File: config.mk
export PLATFORM = asap7
export DESIGN_NAME = ast_packet_source_flat
export DESIGN_NICKNAME = d
export VERILOG_FILES = /design/src/rtl/ast_packet_source_pkg.sv /design/src/rtl/ast_packet_source_if.sv /design/src/rtl/ast_packet_source.sv /design/src/flat_wrapper.sv
export SDC_FILE = /design/constraint.sdc
export NUM_CORES = 1
export LEC_CHECK = 0
export ABC_AREA = 1
export BUFFER_PORTS_ARGS = -buffer_cell BUFx4_ASAP7_75t_R
export CAP_MARGIN = 20
export CELL_PAD_IN_SITES_DETAIL_PLACEMENT = 0
export CELL_PAD_IN_SITES_GLOBAL_PLACEMENT = 1
export CORE_AREA = 0.5 0.5 18.2 18.4
export CORNER = BC
export CTS_BUF_LIST = BUFx16f_ASAP7_75t_R
export DETAILED_ROUTE_END_ITERATION = 12
export DIE_AREA = 0 0 18.7 18.9
export PLACE_DENSITY_LB_ADDON = 0.1
export SYNTH_ARGS = -nofsm -noshare
export SYNTH_HDL_FRONTEND = slang
export SYNTH_SLANG_ARGS = --single-unit
File: constraint.sdc
# times in ps, capacitances in fF
create_clock -name clk_i -period 570 [get_ports clk_i]
set_input_delay 114 -clock clk_i [delete_from_list [all_inputs] [get_ports clk_i]]
set_output_delay 114 -clock clk_i [all_outputs]
set_load 5 [all_outputs]
File: src/rtl/ast_packet_source_pkg.sv
// Shared types, sizing constants and helpers for the Avalon-ST packet source.
package ast_packet_source_pkg;

  localparam int unsigned AST_DWIDTH    = 64;
  localparam int unsigned BITS_PER_SYMB = 8;
  localparam int unsigned CHANNEL_WIDTH = 1;
  localparam int unsigned LEN_WIDTH     = 16;
  localparam int unsigned MAX_PKT_LEN   = 1514;
  localparam int unsigned BYTES         = AST_DWIDTH / BITS_PER_SYMB;
  localparam int unsigned EMPTY_W       = (BYTES > 1) ? $clog2(BYTES) : 1;

  typedef enum logic {IDLE = 1'b0, SEND = 1'b1} state_t;
  typedef enum logic {INC = 1'b0, CONST = 1'b1} mode_t;

  function automatic int unsigned bytes_per_word(input int unsigned dwidth,
                                                 input int unsigned bits_per_symb);
    return dwidth / bits_per_symb;
  endfunction

  function automatic int unsigned words_for_len(input int unsigned len,
                                                input int unsigned bytes);
    return (len + bytes - 1) / bytes;
  endfunction

endpackage

File: src/rtl/ast_packet_source_if.sv
// Avalon-ST streaming bus with source and sink views (readyLatency 0).
interface avalon_st_if #(
  parameter int unsigned DATA_W    = 64,
  parameter int unsigned EMPTY_W   = 3,
  parameter int unsigned CHANNEL_W = 1
);
  logic [DATA_W-1:0]    data;
  logic                 valid;
  logic                 ready;
  logic                 startofpacket;
  logic                 endofpacket;
  logic [EMPTY_W-1:0]   empty;
  logic [CHANNEL_W-1:0] channel;

  modport src (output data, valid, startofpacket, endofpacket, empty, channel,
               input  ready);
  modport snk (input  data, valid, startofpacket, endofpacket, empty, channel,
               output ready);
endinterface

File: src/rtl/ast_packet_source.sv
// Avalon-ST packet generator: takes one length/pattern command at a time and
// streams a framed packet of incrementing or constant bytes.
module ast_packet_source
  import ast_packet_source_pkg::*;
#(
  parameter int unsigned AST_DWIDTH    = 64,
  parameter int unsigned BITS_PER_SYMB = 8,
  parameter int unsigned CHANNEL_WIDTH = 1,
  parameter int unsigned LEN_WIDTH     = 16,
  parameter int unsigned MAX_PKT_LEN   = 1514
) (
  input  logic                     clk_i,
  input  logic                     arst_n_i,
  input  logic                     cmd_valid_i,
  output logic                     cmd_ready_o,
  input  logic [LEN_WIDTH-1:0]     cmd_len_i,
  input  logic [CHANNEL_WIDTH-1:0] cmd_channel_i,
  input  logic                     cmd_mode_i,
  input  logic [7:0]               cmd_seed_i,
  avalon_st_if.src                 src_if,
  output logic                     busy_o,
  output logic                     cmd_err_o,
  output logic [15:0]              pkt_cnt_o
);

  localparam int unsigned NBYTES   = bytes_per_word(AST_DWIDTH, BITS_PER_SYMB);
  localparam int unsigned EMPTY_WL = (NBYTES > 1) ? $clog2(NBYTES) : 1;

  state_t                   state_q, state_d;
  mode_t                    mode_q, mode_d;
  logic [LEN_WIDTH-1:0]     len_q, len_d;
  logic [LEN_WIDTH-1:0]     words_q, words_d;
  logic [LEN_WIDTH-1:0]     wcnt_q, wcnt_d;
  logic [7:0]               seed_q, seed_d;
  logic [7:0]               base_q, base_d;
  logic [CHANNEL_WIDTH-1:0] chan_q, chan_d;
  logic                     valid_q, valid_d;
  logic                     sop_q, sop_d;
  logic                     eop_q, eop_d;
  logic [AST_DWIDTH-1:0]    data_q, data_d;
  logic [EMPTY_WL-1:0]      empty_q, empty_d;
  logic                     err_q, err_d;
  logic [15:0]              pkt_cnt_q, pkt_cnt_d;

  // Beat builder inputs: the fresh command while idle, the next word while sending
  logic                     sel_cmd;
  logic                     cmd_legal;
  logic [LEN_WIDTH-1:0]     b_len, b_words, b_w;
  logic [7:0]               b_base, b_seed;
  mode_t                    b_mode;
  logic [AST_DWIDTH-1:0]    b_data;
  logic                     b_sop, b_eop;
  logic [EMPTY_WL-1:0]      b_empty;

  assign sel_cmd   = (state_q == IDLE);
  assign cmd_legal = (cmd_len_i != '0) && (32'(cmd_len_i) <= MAX_PKT_LEN);
  assign b_len     = sel_cmd ? cmd_len_i : len_q;
  assign b_words   = sel_cmd ? LEN_WIDTH'(words_for_len(32'(cmd_len_i), NBYTES)) : words_q;
  assign b_w       = sel_cmd ? '0 : LEN_WIDTH'(wcnt_q + LEN_WIDTH'(1));
  assign b_base    = sel_cmd ? cmd_seed_i : 8'(base_q + 8'(NBYTES));
  assign b_seed    = sel_cmd ? cmd_seed_i : seed_q;
  assign b_mode    = sel_cmd ? mode_t'(cmd_mode_i) : mode_q;

  // Lane 0 is the most significant symbol; lanes past the packet end read zero
  always_comb begin
    b_data = '0;
    for (int unsigned lane = 0; lane < NBYTES; lane++) begin
      if ((32'(b_w) * NBYTES + lane) < 32'(b_len)) begin
        b_data[AST_DWIDTH-1-lane*BITS_PER_SYMB -: BITS_PER_SYMB] =
          BITS_PER_SYMB'((b_mode == CONST) ? b_seed : 8'(b_base + 8'(lane)));
      end
    end
    b_sop   = (b_w == '0);
    b_eop   = (b_w == LEN_WIDTH'(b_words - LEN_WIDTH'(1)));
    b_empty = b_eop ? EMPTY_WL'(32'(b_words) * NBYTES - 32'(b_len)) : '0;
  end

  // Next-state and output-register logic
  always_comb begin
    state_d   = state_q;
    mode_d    = mode_q;
    len_d     = len_q;
    words_d   = words_q;
    wcnt_d    = wcnt_q;
    seed_d    = seed_q;
    base_d    = base_q;
    chan_d    = chan_q;
    valid_d   = valid_q;
    sop_d     = sop_q;
    eop_d     = eop_q;
    data_d    = data_q;
    empty_d   = empty_q;
    err_d     = 1'b0;
    pkt_cnt_d = pkt_cnt_q;

    unique case (state_q)
      IDLE: begin
        if (cmd_valid_i) begin
          if (cmd_legal) begin
            state_d = SEND;
            mode_d  = b_mode;
            len_d   = cmd_len_i;
            words_d = b_words;
            wcnt_d  = '0;
            seed_d  = cmd_seed_i;
            base_d  = cmd_seed_i;
            chan_d  = cmd_channel_i;
            valid_d = 1'b1;
            sop_d   = b_sop;
            eop_d   = b_eop;
            data_d  = b_data;
            empty_d = b_empty;
          end else begin
            err_d = 1'b1;
          end
        end
      end
      SEND: begin
        if (src_if.ready) begin
          if (eop_q) begin
            state_d   = IDLE;
            valid_d   = 1'b0;
            sop_d     = 1'b0;
            eop_d     = 1'b0;
            data_d    = '0;
            empty_d   = '0;
            chan_d    = '0;
            pkt_cnt_d = 16'(pkt_cnt_q + 16'd1);
          end else begin
            wcnt_d  = b_w;
            base_d  = b_base;
            sop_d   = b_sop;
            eop_d   = b_eop;
            data_d  = b_data;
            empty_d = b_empty;
          end
        end
      end
      default: state_d = IDLE;
    endcase
  end

  always_ff @(posedge clk_i or negedge arst_n_i) begin
    if (!arst_n_i) begin
      state_q   <= IDLE;
      mode_q    <= INC;
      len_q     <= '0;
      words_q   <= '0;
      wcnt_q    <= '0;
      seed_q    <= '0;
      base_q    <= '0;
      chan_q    <= '0;
      valid_q   <= 1'b0;
      sop_q     <= 1'b0;
      eop_q     <= 1'b0;
      data_q    <= '0;
      empty_q   <= '0;
      err_q     <= 1'b0;
      pkt_cnt_q <= '0;
    end else begin
      state_q   <= state_d;
      mode_q    <= mode_d;
      len_q     <= len_d;
      words_q   <= words_d;
      wcnt_q    <= wcnt_d;
      seed_q    <= seed_d;
      base_q    <= base_d;
      chan_q    <= chan_d;
      valid_q   <= valid_d;
      sop_q     <= sop_d;
      eop_q     <= eop_d;
      data_q    <= data_d;
      empty_q   <= empty_d;
      err_q     <= err_d;
      pkt_cnt_q <= pkt_cnt_d;
    end
  end

  assign src_if.data          = data_q;
  assign src_if.valid         = valid_q;
  assign src_if.startofpacket = sop_q;
  assign src_if.endofpacket   = eop_q;
  assign src_if.empty         = empty_q;
  assign src_if.channel       = chan_q;
  assign cmd_ready_o          = (state_q == IDLE);
  assign busy_o               = (state_q == SEND);
  assign cmd_err_o            = err_q;
  assign pkt_cnt_o            = pkt_cnt_q;

endmodule
File: src/flat_wrapper.sv
// flat-port wrapper written by rule: the top's interface ports become plain ports
module ast_packet_source_flat import ast_packet_source_pkg::*;
#(
  parameter int unsigned AST_DWIDTH    = 64,
  parameter int unsigned BITS_PER_SYMB = 8,
  parameter int unsigned CHANNEL_WIDTH = 1,
  parameter int unsigned LEN_WIDTH     = 16,
  parameter int unsigned MAX_PKT_LEN   = 1514
)
  (clk_i, arst_n_i, cmd_valid_i, cmd_ready_o, cmd_len_i, cmd_channel_i, cmd_mode_i, cmd_seed_i, busy_o, cmd_err_o, pkt_cnt_o, src_if_data, src_if_valid, src_if_startofpacket, src_if_endofpacket, src_if_empty, src_if_channel, src_if_ready);
  avalon_st_if src_if_i ();
  input  logic clk_i;
  input  logic arst_n_i;
  input  logic cmd_valid_i;
  output logic cmd_ready_o;
  input  logic [LEN_WIDTH-1:0] cmd_len_i;
  input  logic [CHANNEL_WIDTH-1:0] cmd_channel_i;
  input  logic cmd_mode_i;
  input  logic [7:0] cmd_seed_i;
  output logic busy_o;
  output logic cmd_err_o;
  output logic [15:0] pkt_cnt_o;
  output wire logic [$bits(src_if_i.data)-1:0] src_if_data;
  output wire logic [$bits(src_if_i.valid)-1:0] src_if_valid;
  output wire logic [$bits(src_if_i.startofpacket)-1:0] src_if_startofpacket;
  output wire logic [$bits(src_if_i.endofpacket)-1:0] src_if_endofpacket;
  output wire logic [$bits(src_if_i.empty)-1:0] src_if_empty;
  output wire logic [$bits(src_if_i.channel)-1:0] src_if_channel;
  input wire logic [$bits(src_if_i.ready)-1:0] src_if_ready;
  assign src_if_data = src_if_i.data;
  assign src_if_valid = src_if_i.valid;
  assign src_if_startofpacket = src_if_i.startofpacket;
  assign src_if_endofpacket = src_if_i.endofpacket;
  assign src_if_empty = src_if_i.empty;
  assign src_if_channel = src_if_i.channel;
  assign src_if_i.ready = src_if_ready;
  ast_packet_source #(.AST_DWIDTH(AST_DWIDTH), .BITS_PER_SYMB(BITS_PER_SYMB), .CHANNEL_WIDTH(CHANNEL_WIDTH), .LEN_WIDTH(LEN_WIDTH), .MAX_PKT_LEN(MAX_PKT_LEN)) u_core (.clk_i(clk_i), .arst_n_i(arst_n_i), .cmd_valid_i(cmd_valid_i), .cmd_ready_o(cmd_ready_o), .cmd_len_i(cmd_len_i), .cmd_channel_i(cmd_channel_i), .cmd_mode_i(cmd_mode_i), .cmd_seed_i(cmd_seed_i), .src_if(src_if_i), .busy_o(busy_o), .cmd_err_o(cmd_err_o), .pkt_cnt_o(pkt_cnt_o));
endmodule
* Word level (Yosys, flattened, before mapping)
Cells that the tools add are included.
W data, S select, Z words.
** Word-level totals
- Input bits :: 30
- Register bits after elaboration :: 154
- Word-level logic and storage cells :: 129
** Operators by class
- Bitwise logic cells :: 1
- Reductions and logical operators :: 8
- Mux-type cells :: 69
- Equality and inequality tests :: 6
- $lt $le $gt $ge :: 9
- Add/subtract/negate cells :: 21
** Operators with widths (count)
- $mux W64 :: 4
- $mux W8 :: 22
- $lt A20 B16 Y1 :: 7
- $pmux W64 S2 :: 1
- $mux W16 :: 7
- $add A19 B3 Y20 const B :: 4
- $add A19 B2 Y20 const B :: 2
- $add A16 B1 Y16 const B :: 2
- $add A8 B3 Y8 const B :: 4
- $pmux W16 S2 :: 1
- $mux W1 :: 22
- $add A19 B1 Y20 const B :: 1
- $lt A19 B16 Y1 :: 1
- $sub A19 B1 Y19 const B :: 1
- $add A16 B4 Y17 const B :: 1
- $add A8 B2 Y8 const B :: 2
- $eq A16 B16 Y1 :: 1
- $le A16 B11 Y1 const B :: 1
- $logic_not A16 Y1 :: 1
- $pmux W8 S2 :: 1
- $reduce_bool A16 Y1 :: 1
- $sub A16 B1 Y16 const B :: 1
- $mux W3 :: 5
- $ne A2 B2 Y1 const B :: 5
- 9 further kinds :: 16

* Logic depth before layout (Yosys ltp)
Gate-level depths: netlist (run 1).
- Word-level depth :: 9
- Mapped depth :: 18
- Gate-level depth less buffers :: 17

* Worst setup path after synthesis (run 1)
No wires, ideal clock.
- Kind :: input port to flip-flop
- Start point :: input port cmd_len_i[1]
- End point :: register u_core.eop_q (netlist: u_core.src_if.endofpacket)
- Arrival time :: 388.8 ps
- Path slack :: 174.6 ps
- Required time :: 563.4 ps
- Stages :: 15
- Path through :: BUFx3 NOR2x1 AOI21x1 OR2x2 AOI21x1 INVx3 NOR2x2 NAND3x2 NOR3x1 NAND3x1 NOR3x1 XOR2x2 NOR3x1 NAND3x2 OAI21x1
** On the way
- Word-level cells in the longest chain between the ends :: 8
- Elaborated cells on any way between the ends :: 15
** RTL lines
- start: declaration :: line flat_wrapper.sv:16 : input logic [LEN_WIDTH-1:0] cmd_len_i;
- $add A16 B4 Y17 :: line ast_packet_source_pkg.sv:22 : return (len + bytes - 1) / bytes;
- $sub A19 B1 Y19 :: line ast_packet_source_pkg.sv:22
- $mux W16 :: line ast_packet_source.sv:58 : assign b_words = sel_cmd ? LEN_WIDTH'(words_for_len(32'(cmd_len_i), NBYTES)) : words_q;
- $sub A16 B1 Y16 :: line ast_packet_source.sv:74 : b_eop = (b_w == LEN_WIDTH'(b_words - LEN_WIDTH'(1)));
- $eq A16 B16 Y1 :: line ast_packet_source.sv:74
- $mux W1, on equally long branches :: line ast_packet_source.sv:120, ast_packet_source.sv:99
- $mux W1, on equally long branches :: line ast_packet_source.sv:119, ast_packet_source.sv:98
- $pmux W1 S2 :: line ast_packet_source.sv:96 : unique case (state_q)
- end signal: assignment :: line ast_packet_source.sv:171 : eop_q <= eop_d;
- end: declaration :: line ast_packet_source.sv:39 : logic eop_q, eop_d;
Several ways; a longest one is shown, not always the timed one. The select of a mux whose other input is x is not followed.
A chain may end at the register's enable or synchronous reset.

* Worst setup path after layout (run 1)
- Start point :: input port cmd_len_i[1]
- End point :: register u_core.data_q[16] (netlist: u_core.src_if.data[16])
** On the way
- Word-level cells in the longest chain between the ends :: 6
- Elaborated cells on any way between the ends :: 13
** RTL lines
- $mux W16 :: line ast_packet_source.sv:57 : assign b_len = sel_cmd ? cmd_len_i : len_q;
- $lt A20 B16 Y1 :: line ast_packet_source.sv:68 : if ((32'(b_w) * NBYTES + lane) < 32'(b_len)) begin
- $mux W8 :: line ast_packet_source.sv:68
- $mux W64, on equally long branches :: line ast_packet_source.sv:120, ast_packet_source.sv:99
- $mux W64, on equally long branches :: line ast_packet_source.sv:119, ast_packet_source.sv:98
- $pmux W64 S2 :: line ast_packet_source.sv:96
- end signal: assignment :: line ast_packet_source.sv:172 : data_q <= data_d;
- end: declaration :: line ast_packet_source.sv:40 : logic [AST_DWIDTH-1:0] data_q, data_d;
Several ways; a longest one is shown, not always the timed one. The select of a mux whose other input is x is not followed.

==> results.py, run 1 <==
metrics = {
    "outcome": {
        "status": "finished clean",
    },
    "finish": {
        "fin_util_pct": 59.6,
        "synthToLayoutAreaGrowth_pct": 16.5,
        "num_antenna_cells": 0,
        "nets": 1553,
        "drive_gt1_share_pct": 23.5,
    },
    "route": {
        "via_per_inst": 6.65,
        "wl_per_cell_um": 1.96,
        "wl_mm": 3.27,
        "drt_iter0_markers": 222,
        "vias": 11100,
        "dr.pass1.iters": 4,
        "drc": 0,
        "detail-route-antenna-nets": 0,
    },
    "critical_path": {
        "critical-path-max-stage-delay_ps": 57,
        "crit_path_cell_trace": "BUFx4, NOR2x1, NAND2x1, NOR2x1, AOI21x1, NAND2x1, OAI21x1, AND2x2, INVx1, AO21x1, AO21x1, INVx1, NAND2x1, OAI22x1",
        "cpMaxStageDelayCell": "AND2x2",
        "endpoint_kind": "register",
        "cp_top_family": "simple AND/OR/NAND/NOR gates",
        "worstReg2RegEnd": "u_core.src_if.data[16]$_DFFE_PN0P_",
        "critPathLaunchType": "primary input",
        "ff2ff_path_depth": 12,
        "crit_type": "in2reg",
        "cp_max_fo": 23,
        "r2r_slack_ps": 165,
        "critPathArrivalTime_ps": 451,
        "timing.rr.start": "u_core.busy_o$_DFF_PN0_",
        "critPathBufInv": 3,
        "critPathRequiredTime_ps": 598,
        "crit_top_cell": "NAND2x1",
    },
    "logic_synthesis": {
        "synth.avg_cell_area_um2": 0.127,
        "synth_top_area_share_pct": 36.3,
        "synth_area_leaders": "DFFASRHQNx1, NOR2x1, NAND2x1",
        "yosysTopAreaCell": "DFFASRHQNx1",
        "synth_cell_types": 35,
        "synth_area_um2": 161,
        "ys_warn_count": 1,
        "ys_seq_elements": 154,
        "synth_flop_cell": "DFFASRHQNx1",
        "ys_seq_area_share_pct": 36.3,
        "ys_async_sr_fraction_pct": 100,
        "yosysMostFrequentCell": "INVx1",
        "synthCells": 1270,
        "synth_common_cells": "INVx1, NOR2x1, DFFASRHQNx1",
    },
    "sta": {
        "rsz0062_at_grt": "false",
        "maxSlewViolCount": 0,
        "fmax_mhz": 2370,
        "maxSlewHeadroom_pct": 33.6,
        "final.setup_skew_ps": 5.46,
        "hold_viol": 0,
        "post-route-min-period_ps": 422,
        "setup_viol": 0,
        "period_share_pct": 74.1,
        "setup_tns_ps": 0,
        "worst_pin_slew_ps": 213,
    },
    "global_route": {
        "grt_max_degree": 85,
        "grt_overflow_total": 0,
        "grt_pass1_vias": 10100,
        "grt_pass1_wl_mm": 5.21,
        "grtUsageTotal_pct": 11.6,
    },
    "cts": {
        "ctsRootBufferMaster": "BUFx16f",
        "cts_buffer_depth": 2,
        "cts_setup_buffers": 0,
        "clock_sinks": 154,
        "cts_hold_buf": 0,
        "ctsResizeCount": 0,
        "clock_latency_ps": 48,
        "clk_pin_slew_ps": 10,
        "h-tree-depth": 4,
        "cts_tree": "built",
        "cts_inserted_buffers": 17,
    },
    "placement": {
        "dpl.hpwl_mm": 2.51,
        "port_buffers": 119,
        "gp_congestion": 0.581,
    },
    "floorplan": {
        "die_y_um": 18.9,
        "core_um2": 315,
        "initial_core_util_pct": 51.2,
        "die-area_um2": 353,
        "rows": 66,
        "ios": 120,
        "die_w_um": 18.7,
    },
    "worst_hold_path": {
        "hold_start": "u_core.src_if.data[32]$_DFFE_PN0P_",
        "hold_path_depth": 1,
        "hp-class": "reg2reg",
        "hold_end": "u_core.src_if.data[32]$_DFFE_PN0P_",
    },
    "power": {
        "power_leakage_nw": 101,
        "ir_drop_uv": 4250,
        "power_density_nw_per_um2": 10800,
    },
    "run": {
        "cap_violations": 0,
    },
}
[placed cells by master, fill, tap and decap left out, drive strengths merged]
cell         n
AND2        53
AND3        23
AND4         1
AO21       108
AO22         3
AO32         1
AOI21       41
BUF        148
DFFASRHQN  154
INV        233
MAJ          1
NAND2      163
NAND3       27
NOR2       191
NOR3        13
OA21        51
OA211       14
OAI21       82
OAI22       29
OR2          9
TIEHI      154
XNOR2        2
XOR2        35
[where the power goes]
group,internal [W],switching (W),total (W)
registers,0.000568,0.000105,0.000673
logic,0.000384,0.000496,0.000880
clock network,0.000284,0.000191,0.000475
total,0.00124,0.000792,0.00203
[sequential cells by signal, summed over array words and instances (netlist names), 3 cells and up]
name and count:
u_core.src_if.empty 3, u_core.src_if.data 64, u_core.words_q 16, u_core.wcnt_q 16, u_core.len_q 16, u_core.pkt_cnt_o 16, u_core.seed_q 8, u_core.base_q 8
[how the worst max path moves through the flow]
stage | from | to | slack [ps] | depth (start not counted)
after CTS | cmd_len_i[1] | u_core.src_if.data[16]$_DFFE_PN0P_ | 155 | 14
after detailed placement | cmd_len_i[1] | u_core.src_if.data[16]$_DFFE_PN0P_ | 107 | 14
after global routing | cmd_len_i[1] | u_core.src_if.data[16]$_DFFE_PN0P_ | 137 | 14
after global placement | cmd_len_i[1] | u_core.src_if.data[16]$_DFFE_PN0P_ | 111 | 14
after floorplan | cmd_len_i[1] | u_core.src_if.endofpacket$_DFFE_PN0P_ | 175 | 15
final | cmd_len_i[1] | u_core.src_if.data[16]$_DFFE_PN0P_ | 148 | 14
[per-layer routing]
layer	vias to the layer above	wire [um]	GRT usage, %
M1	4338	-	-
M2	6185	1250	27.1
M3	478	1740	24.7
M4	90	214	2.35
M5	0	68	2.30
M6	0	0	0
M7	-	0	0
[cell families after synthesis]
| family | after synthesis | share of synthesized area (%) |
|---|---|---|
| compound gates | 329 | 22.0 |
| xor+xnor | 37 | 3.71 |
| fa+ha+maj | 1 | 0.0815 |
| buf+inv | 268 | 8.49 |
| flops | 154 | 36.3 |
| other cells | 1 | 0.0272 |
| simple gates | 480 | 29.5 |
[per-stage QoR]
step | hold slack, ps | cells | instance area (um^2) | total power [W] | setup slack (ps)
finish | 38.3 | 1668 | 187 | 0.00203 | 148
floorplan | 37.0 | 1423 | 168 | 0.00134 | 175
global route | 39.9 | 1668 | 187 | 0.00209 | 137
global placement | 38.6 | 1636 | 181 | 0.00156 | 111
detailed placement | 38.6 | 1636 | 181 | 0.00156 | 107
CTS | 38.8 | 1668 | 187 | 0.00204 | 155
[area by class of cell]
| type | count | area [um^2] |
|---|---|---|
| tie | 154 | 6.74 |
| sequential | 154 | 58.4 |
| inverter | 218 | 9.67 |
| multi-input combinational | 847 | 89.0 |
| tap | 132 | 3.85 |
| clock inverter | 15 | 1.06 |
| timing repair buffer | 131 | 13.4 |
| clock buffer | 17 | 5.45 |
| fill | 1792 | 127 |
No activity file was read; power rests on OpenSTA's default activity.
==> run 2: changes to the inputs <==
CORE_AREA = 0.5 0.5 19 19.2   (was 0.5 0.5 18.2 18.4)
DIE_AREA = 0 0 19.5 19.7   (was 0 0 18.7 18.9)
clock period = 400 ps   (was 570 ps; I/O delays follow)
==> results.py, run 2 (synthesis results as in run 1) <==
metrics = {
    "outcome": {
        "status": "finished clean",
    },
    "finish": {
        "nets": 1567,
        "fin_util_pct": 55.0,
        "largest_reg_flops": 64,
        "num_antenna_cells": 0,
        "synthToLayoutAreaGrowth_pct": 17.3,
        "final_common_cell": "INVx1",
        "layout_common_cells": "INVx1, NOR2x1, DFFASRHQNx1, TIEHIx1, NAND2x1",
        "num-fill-cells": 2010,
        "drive_gt1_share_pct": 24.2,
    },
    "route": {
        "wl_per_cell_um": 1.96,
        "dr.pass1.iters": 4,
        "m3_length_mm": 1.76,
        "drt_iter0_markers": 202,
        "via_per_inst": 6.52,
        "vias": 11000,
        "m2_length_mm": 1.26,
        "drc": 0,
        "wl_m4_um": 214,
        "wl_mm": 3.30,
        "detail-route-antenna-nets": 0,
    },
    "run": {
        "cap_violations": 0,
    },
    "cts": {
        "clock_sinks": 154,
        "ctsRootBufferMaster": "BUFx16f",
        "h-tree-depth": 4,
        "cts_hold_buf": 0,
        "cts_tree": "built",
        "clk_pin_slew_ps": 12,
        "cts_setup_buffers": 0,
        "clock_latency_ps": 50,
        "cts_buffer_depth": 2,
        "ctsResizeCount": 0,
        "cts_inserted_buffers": 17,
    },
    "critical_path": {
        "critPathRequiredTime_ps": 430,
        "ff2ff_path_depth": 18,
        "endpoint_kind": "register",
        "crit_type": "reg2reg",
        "crit_path_cell_trace": "NOR2x2, AND4x2, NAND2x2, NOR2x2, NAND2x2, NOR2x2, NAND2x2, NAND2x2, NOR2x2, INVx4, NAND2x2, NOR2x2, AND2x2, OAI21x1, NOR2x2, BUFx3, NAND2x1, OAI22x1",
        "cpMaxStageDelayCell": "DFFASRHQNx1",
        "timing.rr.start": "u_core.wcnt_q[1]$_DFFE_PN0P_",
        "critPathArrivalTime_ps": 404,
        "critPathLaunchType": "register",
        "critPathLaunch": "u_core.wcnt_q[1]$_DFFE_PN0P_",
        "cp_max_fo": 7,
        "crit_top_cell": "NOR2x2",
        "worstReg2RegEnd": "u_core.src_if.data[18]$_DFFE_PN0P_",
        "critical-path-max-stage-delay_ps": 54,
        "r2r_slack_ps": 26,
    },
    "sta": {
        "hold_viol": 0,
        "period_share_pct": 93.6,
        "setup_viol": 0,
        "setup_tns_ps": 0,
        "holdWs_ps": 32.3,
        "final.setup_skew_ps": 5.65,
        "fmax_mhz": 2670,
        "post-route-min-period_ps": 374,
        "maxSlewHeadroom_pct": 51.8,
        "rsz0062_at_grt": "false",
        "worst_pin_slew_ps": 154,
        "maxSlewViolCount": 0,
    },
    "power": {
        "ir_drop_uv": 5880,
        "power_density_nw_per_um2": 15200,
        "p_switching_w": 0.00111,
        "p_total_w": 0.00288,
        "p_comb_share_pct": 43.9,
        "internal_power_w": 0.00176,
        "seqPwrFrac_pct": 33.2,
        "power_leakage_nw": 102,
        "p_clk_share_pct": 22.9,
        "p_sw_share_pct": 38.7,
    },
    "placement": {
        "dpl.hpwl_mm": 2.59,
        "port_buffers": 119,
        "gp_congestion": 0.558,
    },
    "global_route": {
        "grt_pass1_vias": 10200,
        "grt_pass1_wl_mm": 5.25,
        "grtUsageTotal_pct": 10.8,
        "grt_max_degree": 70,
        "grt_overflow_total": 0,
    },
    "floorplan": {
        "ios": 120,
        "die-area_um2": 384,
        "rows": 69,
        "initial_core_util_pct": 46.9,
        "core_um2": 343,
        "die_w_um": 19.5,
        "die_y_um": 19.7,
    },
    "worst_hold_path": {
        "hp-class": "in2async",
    },
}
[run 2: cell count changes in the layout (fill, tap and decap cells not counted)]
cell	before	now
BUFx3	9	21
INVx2	5	9
INVx3	6	3
BUFx6f	3	5
INVx5	2	0
INVx1	216	215
[run 2: worst max path at each step]
| stage | to | slack (ps) | cells past startpoint |
|---|---|---|---|
| floorplan | u_core.src_if.endofpacket$_DFFE_PN0P_ | 39 | 15 |
| global placement | u_core.src_if.endofpacket$_DFFE_PN0P_ | 19 | 15 |
| detailed placement | u_core.src_if.endofpacket$_DFFE_PN0P_ | 16 | 15 |
| CTS | u_core.src_if.data[25]$_DFFE_PN0P_ | 23 | 16 |
| global route | u_core.src_if.data[18]$_DFFE_PN0P_ | 10 | 18 |
| finish | u_core.src_if.data[18]$_DFFE_PN0P_ | 26 | 18 |
[run 2: layout make-up]
type	count	area (um^2)	area share (%)
multi-input combinational	847	89.0	47.1
sequential	154	58.4	30.9
timing repair buffer	145	14.7	7.79
inverter	218	9.67	5.12
tie	154	6.74	3.57
clock buffer	17	5.45	2.89
tap	138	4.02	2.13
clock inverter	13	0.831	0.440
[run 2: worst max-delay path, delay by kind of cell, from the launching register on]
| family | cells | cell delay [ps] |
|---|---|---|
| compound gates | 2 | 29 |
| buf+inv | 2 | 34 |
| flops | 1 | 54 |
| simple gates | 14 | 230 |
[run 2: power groups by stage]
| stage | clock (W) | sequential (W) | combinational (W) |
|---|---|---|---|
| floorplan | 0 | 0.000950 | 0.000953 |
| global placement | 0 | 0.000966 | 0.00126 |
| detailed placement | 0 | 0.000966 | 0.00127 |
| CTS | 0.000668 | 0.000957 | 0.00127 |
| global route | 0.000686 | 0.000966 | 0.00132 |
| finish | 0.000659 | 0.000955 | 0.00126 |
[run 2: routing by layer]
metal | up-vias | global-route usage, % | part of all wire (%)
M1 | 4364 | - | -
M2 | 6093 | 24.2 | 38
M3 | 451 | 23.5 | 53
M4 | 89 | 2.61 | 6.5
M5 | 0 | 2.16 | 1.9
M6 | 0 | 0 | 0
M7 | - | 0 | 0
[run 2: per-stage QoR]
step | instances | setup WS, ps | cell area, um^2
after floorplan | 1423 | 38.6 | 168
after global placement | 1656 | 18.8 | 182
after detailed placement | 1656 | 16.4 | 182
after CTS | 1686 | 23.1 | 189
after global routing | 1686 | 10.1 | 189
final | 1686 | 25.8 | 189
==> run 3: changes to the inputs <==
ABC_AREA = default   (was 1)
CORE_AREA = 0.5 0.5 18.5 18.7   (was 0.5 0.5 19 19.2)
DIE_AREA = 0 0 19 19.2   (was 0 0 19.5 19.7)
GPL_TIMING_DRIVEN = 0   (was default)
==> results.py, run 3 <==
metrics = {
    "outcome": {
        "status": "finished clean",
    },
    "placement": {
        "dp.cells": 1549,
        "dpl.hpwl_mm": 3.08,
        "gp_congestion": 0.591,
        "port_buffers": 112,
    },
    "critical_path": {
        "critPathArrivalTime_ps": 422,
        "ff2ff_path_depth": 11,
        "worstReg2RegEnd": "u_core.src_if.empty[1]$_DFFE_PN0P_",
        "critPathLaunchType": "register",
        "critPathLaunch": "u_core.busy_o$_DFF_PN0_",
        "endpoint_kind": "register",
        "timing.rr.start": "u_core.busy_o$_DFF_PN0_",
        "r2r_slack_ps": 9,
        "cp_max_fo": 10,
        "crit_type": "reg2reg",
        "critPathRequiredTime_ps": 431,
    },
    "worst_hold_path": {
        "hold_start": "u_core.words_q[5]$_DFFE_PN0P_",
        "hold_path_depth": 1,
        "hp-class": "reg2reg",
        "hold_end": "u_core.words_q[5]$_DFFE_PN0P_",
    },
    "sta": {
        "post-route-min-period_ps": 391,
        "hold_viol": 0,
        "final.setup_skew_ps": 5.90,
        "setup_tns_ps": 0,
        "maxSlewViolCount": 0,
        "rsz0062_at_grt": "false",
        "period_share_pct": 97.7,
        "worst_pin_slew_ps": 141,
        "maxSlewHeadroom_pct": 55.8,
        "setup_viol": 0,
        "fmax_mhz": 2560,
    },
    "floorplan": {
        "ios": 120,
        "core_um2": 324,
        "rows": 67,
        "die-area_um2": 365,
        "die_y_um": 19.2,
        "initial_core_util_pct": 48.3,
        "die_w_um": 19,
    },
    "route": {
        "detail-route-antenna-nets": 0,
        "drc": 0,
        "wl_mm": 4.07,
        "wl_per_cell_um": 2.57,
        "via_per_inst": 7.71,
        "dr.pass1.iters": 4,
        "drt_iter0_markers": 242,
        "vias": 12200,
    },
    "cts": {
        "clock_latency_ps": 49,
        "clk_pin_slew_ps": 14,
        "h-tree-depth": 4,
        "cts_hold_buf": 0,
        "ctsRootBufferMaster": "BUFx16f",
        "cts_buffer_depth": 2,
        "cts_tree": "built",
        "clock_sinks": 154,
        "cts_inserted_buffers": 17,
    },
    "logic_synthesis": {
        "synth_cell_types": 41,
        "ys_seq_area_share_pct": 37.3,
        "yosysTopAreaCell": "DFFASRHQNx1",
        "ys_warn_count": 1,
        "synth_area_leaders": "DFFASRHQNx1, XNOR2x2, AO21x1",
        "synthCells": 1148,
        "synth_top_area_share_pct": 37.3,
        "ys_seq_elements": 154,
        "ys_async_sr_fraction_pct": 100,
        "synth.avg_cell_area_um2": 0.136,
        "synth_common_cells": "DFFASRHQNx1, INVx1, AO21x1",
        "synth_flop_cell": "DFFASRHQNx1",
        "synth_area_um2": 157,
        "yosysMostFrequentCell": "DFFASRHQNx1",
    },
    "global_route": {
        "grt_overflow_total": 0,
        "grt_pass1_wl_mm": 6.17,
        "grt_pass1_vias": 10800,
        "grtUsageTotal_pct": 13.7,
        "grt_max_degree": 59,
    },
    "power": {
        "power_leakage_nw": 101,
        "ir_drop_uv": 7080,
        "power_density_nw_per_um2": 20600,
    },
    "finish": {
        "nets": 1466,
        "fin_cells": 1583,
        "layout_common_cells": "DFFASRHQNx1, TIEHIx1, INVx1, BUFx4, AO21x1",
        "fin_util_pct": 58.2,
        "largest_reg_flops": 64,
        "num_antenna_cells": 0,
        "synthToLayoutAreaGrowth_pct": 20.4,
        "drive_gt1_share_pct": 33.6,
    },
    "run": {
        "cap_violations": 0,
    },
}
[run 3: changes by cell type after synthesis, sizes merged, moves of 26 or more]
cell and change:
OAI21 -54, AO32 +64, BUF +33, NOR2 -122
XNOR2 +76, XOR2 -26, NAND2 -103, INV -92
OR3 +40
[run 3: critical path, cell delays in order, from the launching register on]
cell and delay [ps]:
DFFASRHQNx1 49, BUFx2 28, BUFx2 34, BUFx3 31
BUFx3 29, OAI22x1 17, OR5x1 45, OR5x1 34
OA211x2 27, OR5x1 36, BUFx3 21, OAI22x1 12
[run 3: where the power goes]
part	leakage, nW	switching (W)	internal [W]
Sequential	17.6	0.000121	0.000802
Combinational	76.2	0.00118	0.00105
Clock	6.97	0.000320	0.000423
Total	101	0.00162	0.00227
[run 3: worst max path at each step]
stage                                                    end  slack, ps  depth (start not counted)
after floorplan           u_core.src_if.empty[0]$_DFFE_PN0P_         10                         11
after global placement    u_core.src_if.empty[1]$_DFFE_PN0P_        -28                         13
after detailed placement  u_core.src_if.empty[1]$_DFFE_PN0P_        -28                         13
after CTS                 u_core.src_if.empty[2]$_DFFE_PN0P_          2                         12
after global routing      u_core.src_if.empty[0]$_DFFE_PN0P_        0.3                         11
final                     u_core.src_if.empty[1]$_DFFE_PN0P_          9                         11
[run 3: routing by layer]
metal | GRT usage, % | routed length [um] | up-vias
M2 | 31.7 | 1530 | 6931
M7 | 0 | 0 | -
M5 | 2.58 | 90 | 0
M4 | 2.32 | 308 | 102
M6 | 0 | 0 | 0
M3 | 29.9 | 2140 | 735
M1 | - | - | 4436
[run 3: cells by family after synthesis]
logic type               Yosys count  share of synthesized area, %
AO/OA/AOI/OAI                    327                          23.7
XOR/XNOR                          87                          8.91
buffers and inverters            209                          7.61
adder cells (fa/ha/maj)            6                         0.503
other                              1                        0.0279
AND/OR/NAND/NOR                  364                          22.0
flip-flops                       154                          37.3
[run 3: timing repair]
action,4_1_cts,5_1_grt
endpoints found under the setup margin,3,11
pin swaps,0,1
resized for setup,1,2
setup buffers,0,2
[run 3: per-stage QoR]
stage	setup slack [ps]	power, W	hold slack [ps]	area (um^2)
floorplan	9.52	0.00268	36.7	163
global placement	-28.1	0.00313	38.0	179
detailed placement	-27.9	0.00315	38.4	179
CTS	1.64	0.00389	38.8	188
global route	0.336	0.00400	39.7	189
finish	9.29	0.00389	38.6	189
[run 3: area by class of cell]
cell class                 instances  area (um^2)
timing repair buffer             116         12.2
sequential                       154         58.4
multi-input combinational        784         86.4
inverter                         126         5.51
clock buffer                      17         5.45
fill                            1837          136
tap                              134         3.91
buffer                            83         6.44
clock inverter                    15         3.60
tie                              154         6.74
